## config.mk

```make
export PLATFORM = asap7
export DESIGN_NAME = stream_mux_rr
export DESIGN_NICKNAME = d
export VERILOG_FILES = /design/src/rtl/upscaler_stream_pkg.sv /design/src/rtl/rr_arbiter.sv /design/src/rtl/stream_mux_rr.sv
export SDC_FILE = /design/constraint.sdc
export NUM_CORES = 1
export LEC_CHECK = 0
export ABC_AREA = 1
export BUFFER_PORTS_ARGS = -buffer_cell BUFx3_ASAP7_75t_R
export CORE_ASPECT_RATIO = 1.25
export CORE_UTILIZATION = 45
export CORNER = WC
export CTS_CLUSTER_SIZE = 14
export DETAILED_ROUTE_END_ITERATION = 10
export GPL_TIMING_DRIVEN = 1
export MAX_ROUTING_LAYER = M5
export PLACE_DENSITY = 0.7
export SYNTH_ARGS = -nofsm -noshare
export SYNTH_HDL_FRONTEND = slang
export SYNTH_SLANG_ARGS = --single-unit
```

## constraint.sdc

```tcl
# times in ps, capacitances in fF
create_clock -name clk -period 1484 [get_ports clk]
set_clock_uncertainty 10 [all_clocks]
set_input_delay 74.2 -clock clk [delete_from_list [all_inputs] [get_ports clk]]
set_output_delay 74.2 -clock clk [all_outputs]
set_load 3 [all_outputs]
```

## src/rtl/upscaler_stream_pkg.sv

```systemverilog
// Shared types and helpers for the upscaler output stream path.
// Holds the mux FSM encoding, the mode encodings and the channel-index width function.
package upscaler_stream_pkg;

  typedef enum logic [0:0] {
    ST_IDLE   = 1'b0,
    ST_LOCKED = 1'b1
  } state_e;

  localparam logic MODE_RR    = 1'b0;
  localparam logic MODE_FIXED = 1'b1;

  function automatic int sel_width(input int n);
    return (n <= 2) ? 1 : $clog2(n);
  endfunction

endpackage

```

## src/rtl/rr_arbiter.sv

```systemverilog
// Combinational round-robin search: the first requester at or after ptr, wrapping to 0.
// The wrap is an explicit compare, so non-power-of-2 channel counts behave correctly.
module rr_arbiter
  import upscaler_stream_pkg::*;
#(
  parameter  int NUM_CH = 4,
  localparam int SEL_W  = sel_width(NUM_CH)
) (
  input  logic [NUM_CH-1:0] req,
  input  logic [SEL_W-1:0]  ptr,
  output logic              gnt_valid,
  output logic [SEL_W-1:0]  gnt_idx
);

  logic [SEL_W-1:0] idx;

  always_comb begin
    gnt_valid = 1'b0;
    gnt_idx   = '0;
    idx       = ptr;
    for (int i = 0; i < NUM_CH; i++) begin
      if (!gnt_valid && req[idx]) begin
        gnt_valid = 1'b1;
        gnt_idx   = idx;
      end
      idx = (idx == SEL_W'(NUM_CH - 1)) ? '0 : idx + 1'b1;
    end
  end

endmodule

```

## src/rtl/stream_mux_rr.sv

```systemverilog
// N:1 pixel-stream mux, round-robin or fixed select, grant held for a whole packet.
// A single output register slice gives one beat of latency at full throughput.
module stream_mux_rr
  import upscaler_stream_pkg::*;
#(
  parameter  int NUM_CH = 4,
  parameter  int DATA_W = 8,
  localparam int SEL_W  = sel_width(NUM_CH)
) (
  input  logic                     clk,
  input  logic                     rst,
  input  logic                     cfg_fixed,
  input  logic [SEL_W-1:0]         cfg_sel,
  input  logic [NUM_CH-1:0]        in_valid,
  input  logic [NUM_CH*DATA_W-1:0] in_data,
  input  logic [NUM_CH-1:0]        in_last,
  output logic [NUM_CH-1:0]        in_ready,
  output logic                     out_valid,
  output logic [DATA_W-1:0]        out_data,
  output logic                     out_last,
  output logic [SEL_W-1:0]         out_ch,
  input  logic                     out_ready,
  output logic                     busy
);

  state_e             state;
  logic [SEL_W-1:0]   lock_ch;
  logic [SEL_W-1:0]   rr_ptr;
  logic               rr_valid;
  logic [SEL_W-1:0]   rr_idx;
  logic               gnt_valid;
  logic [SEL_W-1:0]   gnt_idx;
  logic               load_ok;
  logic               accept;
  logic [DATA_W-1:0]  sel_data;
  logic               sel_last;
  logic [SEL_W-1:0]   next_ptr;

  rr_arbiter #(.NUM_CH(NUM_CH)) u_arb (
    .req       (in_valid),
    .ptr       (rr_ptr),
    .gnt_valid (rr_valid),
    .gnt_idx   (rr_idx)
  );

  // Config is only honoured in IDLE; a locked packet ignores cfg_* and other requesters.
  always_comb begin
    gnt_valid = 1'b0;
    gnt_idx   = '0;
    if (state == ST_LOCKED) begin
      gnt_valid = in_valid[lock_ch];
      gnt_idx   = lock_ch;
    end else if (cfg_fixed == MODE_RR) begin
      gnt_valid = rr_valid;
      gnt_idx   = rr_idx;
    end else if (int'(cfg_sel) < NUM_CH) begin
      gnt_valid = in_valid[cfg_sel];
      gnt_idx   = cfg_sel;
    end
  end

  always_comb begin
    sel_data = '0;
    sel_last = 1'b0;
    for (int c = 0; c < NUM_CH; c++) begin
      if (gnt_idx == SEL_W'(c)) begin
        sel_data = in_data[c*DATA_W +: DATA_W];
        sel_last = in_last[c];
      end
    end
  end

  assign load_ok  = !out_valid || out_ready;
  assign accept   = !rst && load_ok && gnt_valid;
  assign next_ptr = (gnt_idx == SEL_W'(NUM_CH - 1)) ? '0 : gnt_idx + 1'b1;
  assign busy     = (state == ST_LOCKED);

  always_comb begin
    in_ready = '0;
    if (accept) in_ready[gnt_idx] = 1'b1;
  end

  always_ff @(posedge clk) begin
    if (rst) begin
      state     <= ST_IDLE;
      lock_ch   <= '0;
      rr_ptr    <= '0;
      out_valid <= 1'b0;
      out_data  <= '0;
      out_last  <= 1'b0;
      out_ch    <= '0;
    end else if (accept) begin
      out_valid <= 1'b1;
      out_data  <= sel_data;
      out_last  <= sel_last;
      out_ch    <= gnt_idx;
      if (sel_last) begin
        state  <= ST_IDLE;
        rr_ptr <= next_ptr;
      end else begin
        state   <= ST_LOCKED;
        lock_ch <= gnt_idx;
      end
    end else if (out_ready) begin
      out_valid <= 1'b0;
    end
  end

endmodule

```

# Word level (Yosys, flattened, before mapping)
# Index checks and enable logic that the tools add are counted.
# totals
register_bits,17
latch_bits,0
mem_bits_rw,0
romBits,0
out_inout_bits,17
elab_cells,84
mem_count,0
# classes
add_sub_neg,4
mul,0
div_mod_pow,0
n_lt_le_gt_ge,8
eq_ne,6
shifts,0
muxes,42
bitwise,1
n_reduce_logical,16
# op_table
operator,count
$mux 8,4
$lt 2x3->1 const B,7
$mux 1,20
$mux 2,10
$bmux 1 s2,6
$eq 2x2->1 const B,5
$add 2x1->2 const B,4
$logic_and 1x1->1,6
$logic_not 1->1,5
$mux 4,1
$reduce_and 2->1,2
$demux 1 s2,1
$eq 2x1->1 const B,1
$ge 2x1->1 const B,1
$logic_not 2->1,1
$reduce_bool 2->1,1
$logic_or 1x1->1,1
$not 1->1,1

# Longest topological paths before layout
# Gate-level depths: netlist (run 1).
# logic_depth
word_depth,21
mapped_depth,16
depth_no_buf,16

# Modules after synthesis
# From an unflattened synthesis (run 1), not the netlist that was laid out.
# hier_totals
cells_unflattened,246
hier_area_um2,27.702
# modules_own_cells
mod,instances,cells_each,area_each_um2,seq_area_each_um2
stream_mux_rr,1,189,21.739,4.957
rr_arbiter,1,57,5.963,0.000

# Worst setup path after synthesis (run 1)
# No wires, ideal clock.
# synth_path
path_kind,reg-to-output
start,register rr_ptr[0]
end,output port in_ready[0]
arrival_ps,532.1
t_required_ps,1399.8
path_slack_ps,867.7
path_stages_with_launch,12
path_buffers,2
path_cell_list,DFFHQNx1 -> BUFx12f -> XOR2x2 -> NAND2x1 -> NAND2x2 -> NAND2x1 -> OR4x1 -> AND2x2 -> AOI21x1 -> NOR2x2 -> BUFx3 -> AND2x2
# synth_between
elab_chain_len,19
# synth_lines
element,line_no,rtl
start: declaration,stream_mux_rr.sv:28,logic [SEL_W-1:0] rr_ptr;
start signal: assignment,stream_mux_rr.sv:99,rr_ptr <= next_ptr;
branches (longest 18 deep; another with $add 2x1->2),--,
$mux 4 (*),stream_mux_rr.sv:80,if (accept) in_ready[gnt_idx] = 1'b1;
end: declaration,stream_mux_rr.sv:17,"output logic [NUM_CH-1:0] in_ready,"
# Every way passes the cells marked *. The select of a mux whose other input is x is not followed.

# Worst setup path in the final report (run 1)
# Ends and elaborated chain as after synthesis.

==> summary.txt, run 1 <==
STA
  • Period minus WS final: 887 ps
  • Final setup violation count: 0
  • Max-slew headroom at the worst pin: 0.306
  • RSZ-0062 raised after global routing: false
  • Worst Tran Pin Value: 222 ps
  • Hold Fails Final Rpt: 0
  • TNS Setup: 0 ps
  • Slew Limit Fails: 0
  • Fin crit share: 0.597
  • F_max: 1.13 GHz

Setup path
  • Flop2flop setup slack: 714 ps
  • CP max FO: 11
  • Req. time, crit path: 1400 ps
  • Crit path kind: flip-flop to output port
  • Crit path from: rr_ptr[0]$_SDFFE_PP0P_
  • Bufs and invs on worst path: 3
  • CP Cell Sequence: INVx1, NAND2x1, AOI21x1, NOR2x1, AND2x2, INVx1, OAI21x1, OAI21x1, NAND2x1, NOR2x1, AND2x2, BUFx3
  • Critical Path End Type: output port
  • CP startpoint kind: flip-flop
  • Arrival @ worst endpoint: 802 ps
  • Reg2reg start: rr_ptr[0]$_SDFFE_PP0P_
  • Crit-path max cell delay: 179 ps
  • Delay-heaviest family, CP: simple AND/OR/NAND/NOR gates
  • Max stage delay cell, worst path: DFFHQNx1

Routing
  • Routed wl M4: 34 um
  • Routed Antenna Nets: 0
  • WL final: 534 um
  • Via Count: 1991
  • M3 WL: 273 um
  • First-pass DRT Iterations: 3
  • Initial drt markers: 19
  • DR WL/cell: 1.57 um
  • WL M2: 192 um
  • Vias per cell: 5.86
  • DRC viols: 0

Logic synthesis
  • Post-synth cell types: 32
  • Post-synth net total: 265
  • Mapped Area: 25.4 sq um
  • Yosys warns: 1
  • Sequential area share after synthesis: 0.195
  • Yosys reg bits: 17
  • Syn avg cell area: 0.116 sq um
  • Post-Syn Instances: 219

Final layout
  • Core Util, Final: 0.596
  • Diodes inserted: 0
  • Area growth syn-to-layout: 27.0%
  • Design area: 32.3 sq um
  • Finished Layout Cells: 340
  • Fraction of layout cells with a size suffix above 1: 0.393
  • Final nets: 327

Place
  • Port buffer count: 62
  • Placed cell count: 336
  • Dpl hpwl: 477 um
  • RD Place Congestion: 0.586
  • Placed Area: 31.9 sq um

Run
  • Max-cap violations: 0

Floorplan
  • Die area: 90.8 sq um
  • Core box area: 54.2 sq um
  • Initial core utilization: 0.469
  • Die height: 10.4 um
  • Site row count: 30
  • Die W: 8.73 um
  • IO Pins: 63

Clock tree
  • Clock transition at path regs: 46 ps
  • Post-cts gate resize count: 0
  • H-tree level count: 1
  • Root Buffer: BUFx2
  • Total CTS buffers: 3
  • CTS Hold Bufs: 0
  • Clk Latency, worst-skew pair: 67 ps
  • Clock Sinks: 17
  • Clock Path Buffers: 2
  • Post-CTS setup buffers: 0
  • CTS tree: done

Global route
  • Largest net degree at the start of global routing: 19
  • Grt peak-use layer: M3
  • Vias in the first global route: 2038
  • First-pass GRT wire length: 893 um
  • M4 usage: 0.0225
  • Global-route M3 utilization: 0.166
  • GRT overflow: 0
  • M2 Usage GRT: 0.143
  • Overall Global Routing Usage: 0.0979

Hold path
  • HP Start: rst
  • Hold WC Path Type: input pin to flip-flop

Status
  • Status: completed

Power and ir drop
  • Max rail drop VDD: 0.000573 V
  • Leakage: 374 nW
  • Power per standard cell area: 3100 nW/um^2
kinds of logic after synthesis:
group           synth area share
compound gates             0.379
flops                      0.195
buf+inv                    0.103
simple gates               0.310
xor+xnor                  0.0132
worst reg2reg max path, delay by kind of cell (launching register included):
kind,cells,stage delay (ps)
DFF,1,179
buffers and inverters,2,90
and+or+nand+nor,7,331
AOI/OAI and AO/OA,6,145
cell usage in the layout, fill, tap and decap left out, types with 2 or more instances in the layout:
cell type / instances
INVx1: 34
AOI221x1: 2
NAND2x2: 7
AOI21x1: 22
OR3x1: 2
NOR2x1: 18
AO22x1: 6
BUFx3: 62
AO21x1: 5
OA21x2: 13
NAND2x1: 19
NOR3x1: 2
NAND3x1: 3
BUFx2: 3
DFFHQNx1: 17
AND3x1: 4
OAI22x1: 6
NOR2x2: 8
AND2x2: 7
OAI21x1: 27
INVx2: 3
layer usage:
layer / share of wire / up-vias
M5: 0.064 / 0
M3: 0.51 / 99
M2: 0.36 / 1009
M1: - / 846
M7: 0 / -
M4: 0.064 / 37
M6: 0 / 0
flip-flops by register name, indices dropped and copies added (netlist names):
| signal | cells |
|---|---|
| out_data | 8 |
| lock_ch | 2 |
| out_ch | 2 |
| rr_ptr | 2 |
| busy | 1 |
| out_last | 1 |
| out_valid | 1 |
area by class of cell:
type | count | area [sq um]
Multi-Input combinational cell | 158 | 17.9
Clock buffer | 4 | 0.423
Tap cell | 60 | 1.75
Sequential cell | 17 | 4.96
Inverter | 39 | 1.88
Fill cell | 330 | 21.9
Timing Repair Buffer | 62 | 5.42
power by group:
group	internal, mW	leakage (nW)	switching (mW)	total (mW)
combinational	0.0279	320	0.0419	0.0702
clock	0.00383	7.07	0.00346	0.00730
sequential	0.0185	46.5	0.00401	0.0226
total	0.0503	374	0.0494	0.100
stage by stage:
step	hold WS (ps)	total power, mW	worst slack [ps]
5_1_grt	18.3	0.105	562
3_3_place_gp	66.4	0.0938	685
3_5_place_dp	66.7	0.0940	676
6_report	21.6	0.100	597
4_1_cts	20.7	0.101	593
2_1_floorplan	64.4	0.0817	868
cell usage after synthesis:
master,instances,area share
AND2x2,7,0.024
AND2x4,1,0.0057
AND2x6,1,0.0069
AND3x1,4,0.014
AND4x1,1,0.0040
AO21x1,5,0.017
AO21x2,1,0.0040
AO22x1,6,0.031
AOI21x1,22,0.10
AOI221x1,2,0.016
BUFx12f,1,0.010
BUFx3,1,0.0034
BUFx4f,2,0.0092
BUFx6f,1,0.0057
DFFHQNx1,17,0.19
INVx1,34,0.058
INVx2,3,0.0069
INVx3,1,0.0029
INVx8,1,0.0057
NAND2x1,19,0.065
NAND2x2,7,0.040
NAND3x1,3,0.019
NOR2x1,18,0.062
NOR2x2,8,0.046
NOR3x1,2,0.013
OA21x2,13,0.052
OAI21x1,27,0.12
OAI22x1,6,0.034
OR3x1,2,0.0069
OR4x1,1,0.0040
XNOR2x1,1,0.0069
XOR2x2,1,0.0063
worst paths after layout:
kind                              end  depth (start not counted)
max                       in_ready[0]                         12
max reg2reg    rr_ptr[0]$_SDFFE_PP0P_                         15
min reg2reg  out_data[2]$_SDFFE_PP0P_                          1
min           lock_ch[0]$_SDFFE_PP0P_                          2
Note: power is estimated with default switching activity, not from simulation.
==> inputs of run 2 (changes only) <==
==> constraint.sdc (replaced) <==
# times in ps, capacitances in fF
create_clock -name clk -period 880 [get_ports clk]
set_clock_uncertainty 10 [all_clocks]
set_input_delay 44 -clock clk [delete_from_list [all_inputs] [get_ports clk]]
set_output_delay 44 -clock clk [all_outputs]
set_load 3 [all_outputs]
==> run 2 against run 1 <==
- flip-flop and latch count unchanged
- non-clock buffer count increased by 12
- first-iteration DRC count decreased by 32%
- register-to-register slack got worse by 540 ps
- die area unchanged
- count of clock-buffer cells in the layout unchanged
- sequential share of layout area decreased by 0.40 points
- utilization increased by 1.6 points
- worst setup slack got worse by 500 ps
- power increased by 71%
- global-route usage increased by 0.77 points
- cell area increased by 2.7%
- critical endpoint unchanged
==> summary.txt, run 2 (same netlist as run 1, synthesis figures left out) <==
Clock tree
  • Post-cts gate resize count: 0
  • Total CTS buffers: 3
  • Root Buffer: BUFx2
  • Clock Sinks: 17
  • Clk Latency, worst-skew pair: 68 ps
  • Clock transition at path regs: 52 ps
  • CTS tree: done
  • Clock Path Buffers: 2
  • H-tree level count: 1
  • Post-CTS setup buffers: 0

Floorplan
  • Die area: 90.8 sq um
  • Die W: 8.73 um
  • IO Pins: 63
  • Die height: 10.4 um
  • Core box area: 54.2 sq um
  • Initial core utilization: 0.469
  • Site row count: 30

Final layout
  • Final nets: 339
  • Core Util, Final: 0.612
  • Design area: 33.2 sq um
  • Finished Layout Cells: 352
  • Most common cell after layout, fill and taps aside: BUFx3
  • Largest register by flop count: out_data
  • Area growth syn-to-layout: 30.4%
  • Diodes inserted: 0
  • Most frequent cells in the layout: BUFx3, INVx1, OAI21x1
  • Fraction of layout cells with a size suffix above 1: 0.418
  • Largest register FFs: 8

Global route
  • Largest net degree at the start of global routing: 19
  • Vias in the first global route: 2134
  • GRT overflow: 0
  • Overall Global Routing Usage: 0.106
  • First-pass GRT wire length: 951 um

Setup path
  • Crit-path max cell delay: 98 ps
  • Critical Path End Type: output port
  • Crit path from: rr_ptr[0]$_SDFFE_PP0P_
  • CP startpoint kind: flip-flop
  • Most common cell on crit path: OAI21x1
  • Req. time, crit path: 826 ps
  • Max stage delay cell, worst path: NOR2x1
  • CP max FO: 11
  • Reg2reg start: rr_ptr[0]$_SDFFE_PP0P_
  • Crit path kind: flip-flop to output port
  • Arrival @ worst endpoint: 727 ps
  • CP Cell Sequence: BUFx2, XNOR2x1, OAI21x1, NAND2x1, AOI21x1, OAI21x1, OAI21x1, NAND2x1, NOR2x1, AND2x2, BUFx3

Routing
  • Vias per cell: 5.89
  • Via Count: 2073
  • DR WL/cell: 1.58 um
  • WL final: 557 um
  • DRC viols: 0
  • First-pass DRT Iterations: 2
  • Initial drt markers: 13
  • Routed Antenna Nets: 0

STA
  • RSZ-0062 raised after global routing: false
  • Final hold slack: 12.2 ps
  • Max-slew headroom at the worst pin: 0.445
  • Worst Tran Pin Value: 178 ps
  • Fin crit share: 0.888
  • Period minus WS final: 781 ps
  • F_max: 1.28 GHz
  • Final setup violation count: 0
  • Slew Limit Fails: 0
  • Hold Fails Final Rpt: 0
  • TNS Setup: 0 ps
  • Slack of the critical path: 98.9 ps

Status
  • Status: completed

Place
  • Placed cell count: 337
  • Port buffer count: 62
  • Setup WS pre-CTS: 182 ps
  • Dpl hpwl: 475 um
  • Placed Area: 32.0 sq um
  • RD Place Congestion: 0.601

Power and ir drop
  • Post-layout power: 0.171 mW
  • Leakage: 387 nW
  • Max rail drop VDD: 0.00109 V
  • Power per standard cell area: 5160 nW/um^2

Hold path
  • HP Start: in_data[7]
  • Hold WC Path Type: input pin to flip-flop

Run
  • Max-cap violations: 0
## run 2: cell types whose count changed in the layout (fill, tap and decap cells not counted)
cell and change:
BUFx2 +12
## run 2: timing repair
item                                   CTS  global route
endpoints found under the hold margin   10             1
setup endpoints to repair                0             0
hold buffers                            10             1
## run 2: report_power, final
group | total, mW | internal, mW | switching, mW
clock network | 0.0125 | 0.00647 | 0.00605
logic | 0.122 | 0.0485 | 0.0734
registers | 0.0365 | 0.0312 | 0.00518
## run 2: layout make-up
type | instances | area (sq um)
inverter | 39 | 1.88
fill | 305 | 21.1
clock buffer | 4 | 0.423
timing repair buffer | 74 | 6.30
sequential | 17 | 4.96
multi-input combinational | 158 | 17.9
tap | 60 | 1.75
## run 2: worst paths after layout
path	cells past startpoint	endpoint	slack (ps)
worst max-delay path	11	in_ready[0]	99
worst max register to register	13	out_data[4]$_SDFFE_PP0P_	175
worst min register to register	1	out_data[2]$_SDFFE_PP0P_	66
worst min-delay path	4	out_data[7]$_SDFFE_PP0P_	12
## run 2: worst max-delay path, delay by kind of cell (launching register included)
family	cells	cell delay (ps)
simple gates	4	276
compound gates	4	111
buf+inv	2	108
flops	1	88
xor+xnor	1	71
## run 2: layer usage
metal,vias to the layer above,GRT usage,routed length (um)
M4,38,0.0243,37
M5,0,0.0338,36
M2,1066,0.159,199
M7,-,-,0
M1,871,-,-
M6,0,-,0
M3,98,0.175,282
==> inputs of run 3 (changes only) <==
--- a/config.mk
+++ b/config.mk
@@ -5,7 +5,6 @@
 export SDC_FILE = /design/constraint.sdc
 export NUM_CORES = 1
 export LEC_CHECK = 0
-export ABC_AREA = 1
 export BUFFER_PORTS_ARGS = -buffer_cell BUFx3_ASAP7_75t_R
 export CORE_ASPECT_RATIO = 1.25
 export CORE_UTILIZATION = 45
@@ -14,7 +13,7 @@
 export DETAILED_ROUTE_END_ITERATION = 10
 export GPL_TIMING_DRIVEN = 1
 export MAX_ROUTING_LAYER = M5
-export PLACE_DENSITY = 0.7
+export PLACE_DENSITY_LB_ADDON = 0.3
 export SYNTH_ARGS = -nofsm -noshare
 export SYNTH_HDL_FRONTEND = slang
 export SYNTH_SLANG_ARGS = --single-unit
==> run 3 against run 2 <==
- critical path depth decreased by 3
- power decreased by 5.5%
- clock power about the same
- sequential share of layout area increased by 0.57 points
- routed wire length increased by 0.90%
- non-clock buffer count decreased by 10
- utilization decreased by 1.8 points
- flip-flop and latch count unchanged
- area after synthesis decreased by 0.29%
- cell count decreased by 2.6%
- sequential power increased by 8.2%
- critical path type unchanged
==> summary.txt, run 3 <==
Status
  • Status: completed

STA
  • Hold Fails Final Rpt: 0
  • TNS Setup: 0 ps
  • F_max: 1.49 GHz
  • Slew Limit Fails: 0
  • Final hold slack: 3.97 ps
  • Worst Tran Pin Value: 227 ps
  • Max-slew headroom at the worst pin: 0.292
  • Fin crit share: 0.761
  • RSZ-0062 raised after global routing: false
  • Slack of the critical path: 210 ps
  • Period minus WS final: 670 ps
  • Final setup violation count: 0

Setup path
  • CP startpoint kind: flip-flop
  • Req. time, crit path: 826 ps
  • Arrival @ worst endpoint: 616 ps
  • Max stage delay cell, worst path: DFFHQNx1
  • Critical Path End Type: output port
  • Crit path from: rr_ptr[1]$_SDFFE_PP0P_
  • CP max FO: 17
  • Reg2reg start: rr_ptr[1]$_SDFFE_PP0P_
  • R2R depth: 7
  • Bufs and invs on worst path: 3
  • CP Cell Sequence: INVx1, OR5x1, OA21x2, AO211x2, NAND3x1, OR3x1, INVx1, BUFx3
  • Reg2reg end: rr_ptr[0]$_SDFFE_PP0P_
  • Crit path kind: flip-flop to output port
  • Crit-path max cell delay: 145 ps
  • Flop2flop setup slack: 283 ps
  • Delay-heaviest family, CP: simple AND/OR/NAND/NOR gates
  • Most common cell on crit path: INVx1

Routing
  • WL final: 562 um
  • First-pass DRT Iterations: 3
  • DRC viols: 0
  • Vias per cell: 6.24
  • Routed Antenna Nets: 0
  • Via Count: 2141
  • DR WL/cell: 1.64 um
  • Initial drt markers: 25

Hold path
  • Hold WC Path Type: input pin to flip-flop
  • HP Start: rst
  • WHS Path Cells: 3
  • Hold path endpoint: lock_ch[1]$_SDFFE_PP0P_

Run
  • Max-cap violations: 0

Global route
  • First-pass GRT wire length: 927 um
  • Overall Global Routing Usage: 0.101
  • Vias in the first global route: 2131
  • GRT overflow: 0
  • Largest net degree at the start of global routing: 25

Logic synthesis
  • Simple-Gate Fraction of Synth Area: 0.328
  • Area contributors post-synth: DFFHQNx1, AND2x2, OA21x2, AO21x1, OA31x2
  • Share of the synthesized area in the top cell type: 0.195
  • Syn avg cell area: 0.111 sq um
  • XOR/XNOR Fraction of Synth Area: 0.00632
  • Primary FF master, synth: DFFHQNx1
  • Yosys reg bits: 17
  • Yosys warns: 1
  • Post-synth cell types: 32
  • Post-synth net total: 274
  • Largest family of logic cells by synthesized area: compound AO/OA/AOI/OAI gates
  • Synth area leader: DFFHQNx1
  • Most common library cells after synthesis: AND2x2, INVx1, OA21x2
  • Adder-cell share of the synthesized area: 0
  • Async SR Flop Fraction: 0
  • Most numerous cell in the Yosys netlist: AND2x2
  • Post-Syn Instances: 228
  • Sequential area share after synthesis: 0.195
  • Compound-Gate Fraction of Synth Area: 0.375
  • Mapped Area: 25.4 sq um

Floorplan
  • IO Pins: 63
  • Initial core utilization: 0.472
  • Core box area: 53.8 sq um
  • Site row count: 30
  • Die W: 8.72 um
  • Die height: 10.4 um
  • Die area: 90.6 sq um

Clock tree
  • Clock transition at path regs: 48 ps
  • Post-CTS setup buffers: 0
  • CTS Hold Bufs: 1
  • Root Buffer: BUFx2
  • Clock Sinks: 17
  • Clock Path Buffers: 2
  • Clk Latency, worst-skew pair: 67 ps
  • Total CTS buffers: 3
  • CTS tree: done
  • Post-cts gate resize count: 0
  • H-tree level count: 1

Final layout
  • Most common cell after layout, fill and taps aside: BUFx3
  • Final nets: 330
  • Most frequent cells in the layout: BUFx3, AND2x2, INVx1
  • Diodes inserted: 0
  • Fraction of layout cells with a size suffix above 1: 0.558
  • Largest register by flop count: out_data
  • Largest register FFs: 8
  • Area growth syn-to-layout: 26.0%

Place
  • RD Place Congestion: 0.544
  • Dpl hpwl: 450 um
  • Port buffer count: 62
  • Setup WS pre-CTS: 285 ps

Power and ir drop
  • Max rail drop VDD: 0.00117 V
  • Leakage: 386 nW
  • Power per standard cell area: 5060 nW/um^2
run 3: worst max path at each step:
stage / endpoint / slack (ps) / cells past startpoint
6_report: in_ready[2] / 210 / 8
2_1_floorplan: rr_ptr[0]$_SDFFE_PP0P_ / 350 / 8
3_5_place_dp: rr_ptr[0]$_SDFFE_PP0P_ / 285 / 7
3_3_place_gp: rr_ptr[0]$_SDFFE_PP0P_ / 292 / 7
4_1_cts: in_ready[2] / 210 / 8
5_1_grt: in_ready[2] / 182 / 8
run 3: cell families after synthesis:
| logic type | count (synthesis) |
|---|---|
| AOI/OAI and AO/OA | 79 |
| xor gates and xnor gates | 1 |
| buffers and inverters | 41 |
| DFF | 17 |
| and+or+nand+nor | 90 |
run 3: final cells by class:
type	count	area (sq um)
fill	324	21.8
multi-input combinational	170	18.0
timing repair buffer	64	5.57
sequential	17	4.96
tap	60	1.75
inverter	28	1.28
clock buffer	4	0.423
run 3: worst reg2reg max path, stage delays in order, from the launching register on:
cell and delay, ps:
DFFHQNx1 145, INVx1 49, OA211x2 57, OR5x1 83, OA21x2 84, OR4x1 80, AND3x2 42, OA211x2 51
run 3: metrics by stage:
stage               power, mW  utilization  std cells  area (sq um)
finish                  0.162        0.594        343          32.0
global route            0.169        0.594        343          32.0
CTS                     0.163        0.593        342          31.9
detailed placement      0.151        0.584        337          31.4
global placement        0.150        0.584        337          31.4
floorplan               0.132            -        228          25.4
run 3: routing by layer:
metal	routed length, um	track usage	up-vias
M6	0	-	0
M4	40	0.0153	48
M3	263	0.159	117
M1	-	-	901
M7	0	-	-
M2	215	0.165	1075
M5	42	0.0380	0
run 3: power breakdown:
group          switching (mW)  internal [mW]
logic                  0.0522         0.0575
clock network         0.00584        0.00647
registers             0.00658         0.0329
total                  0.0646         0.0968
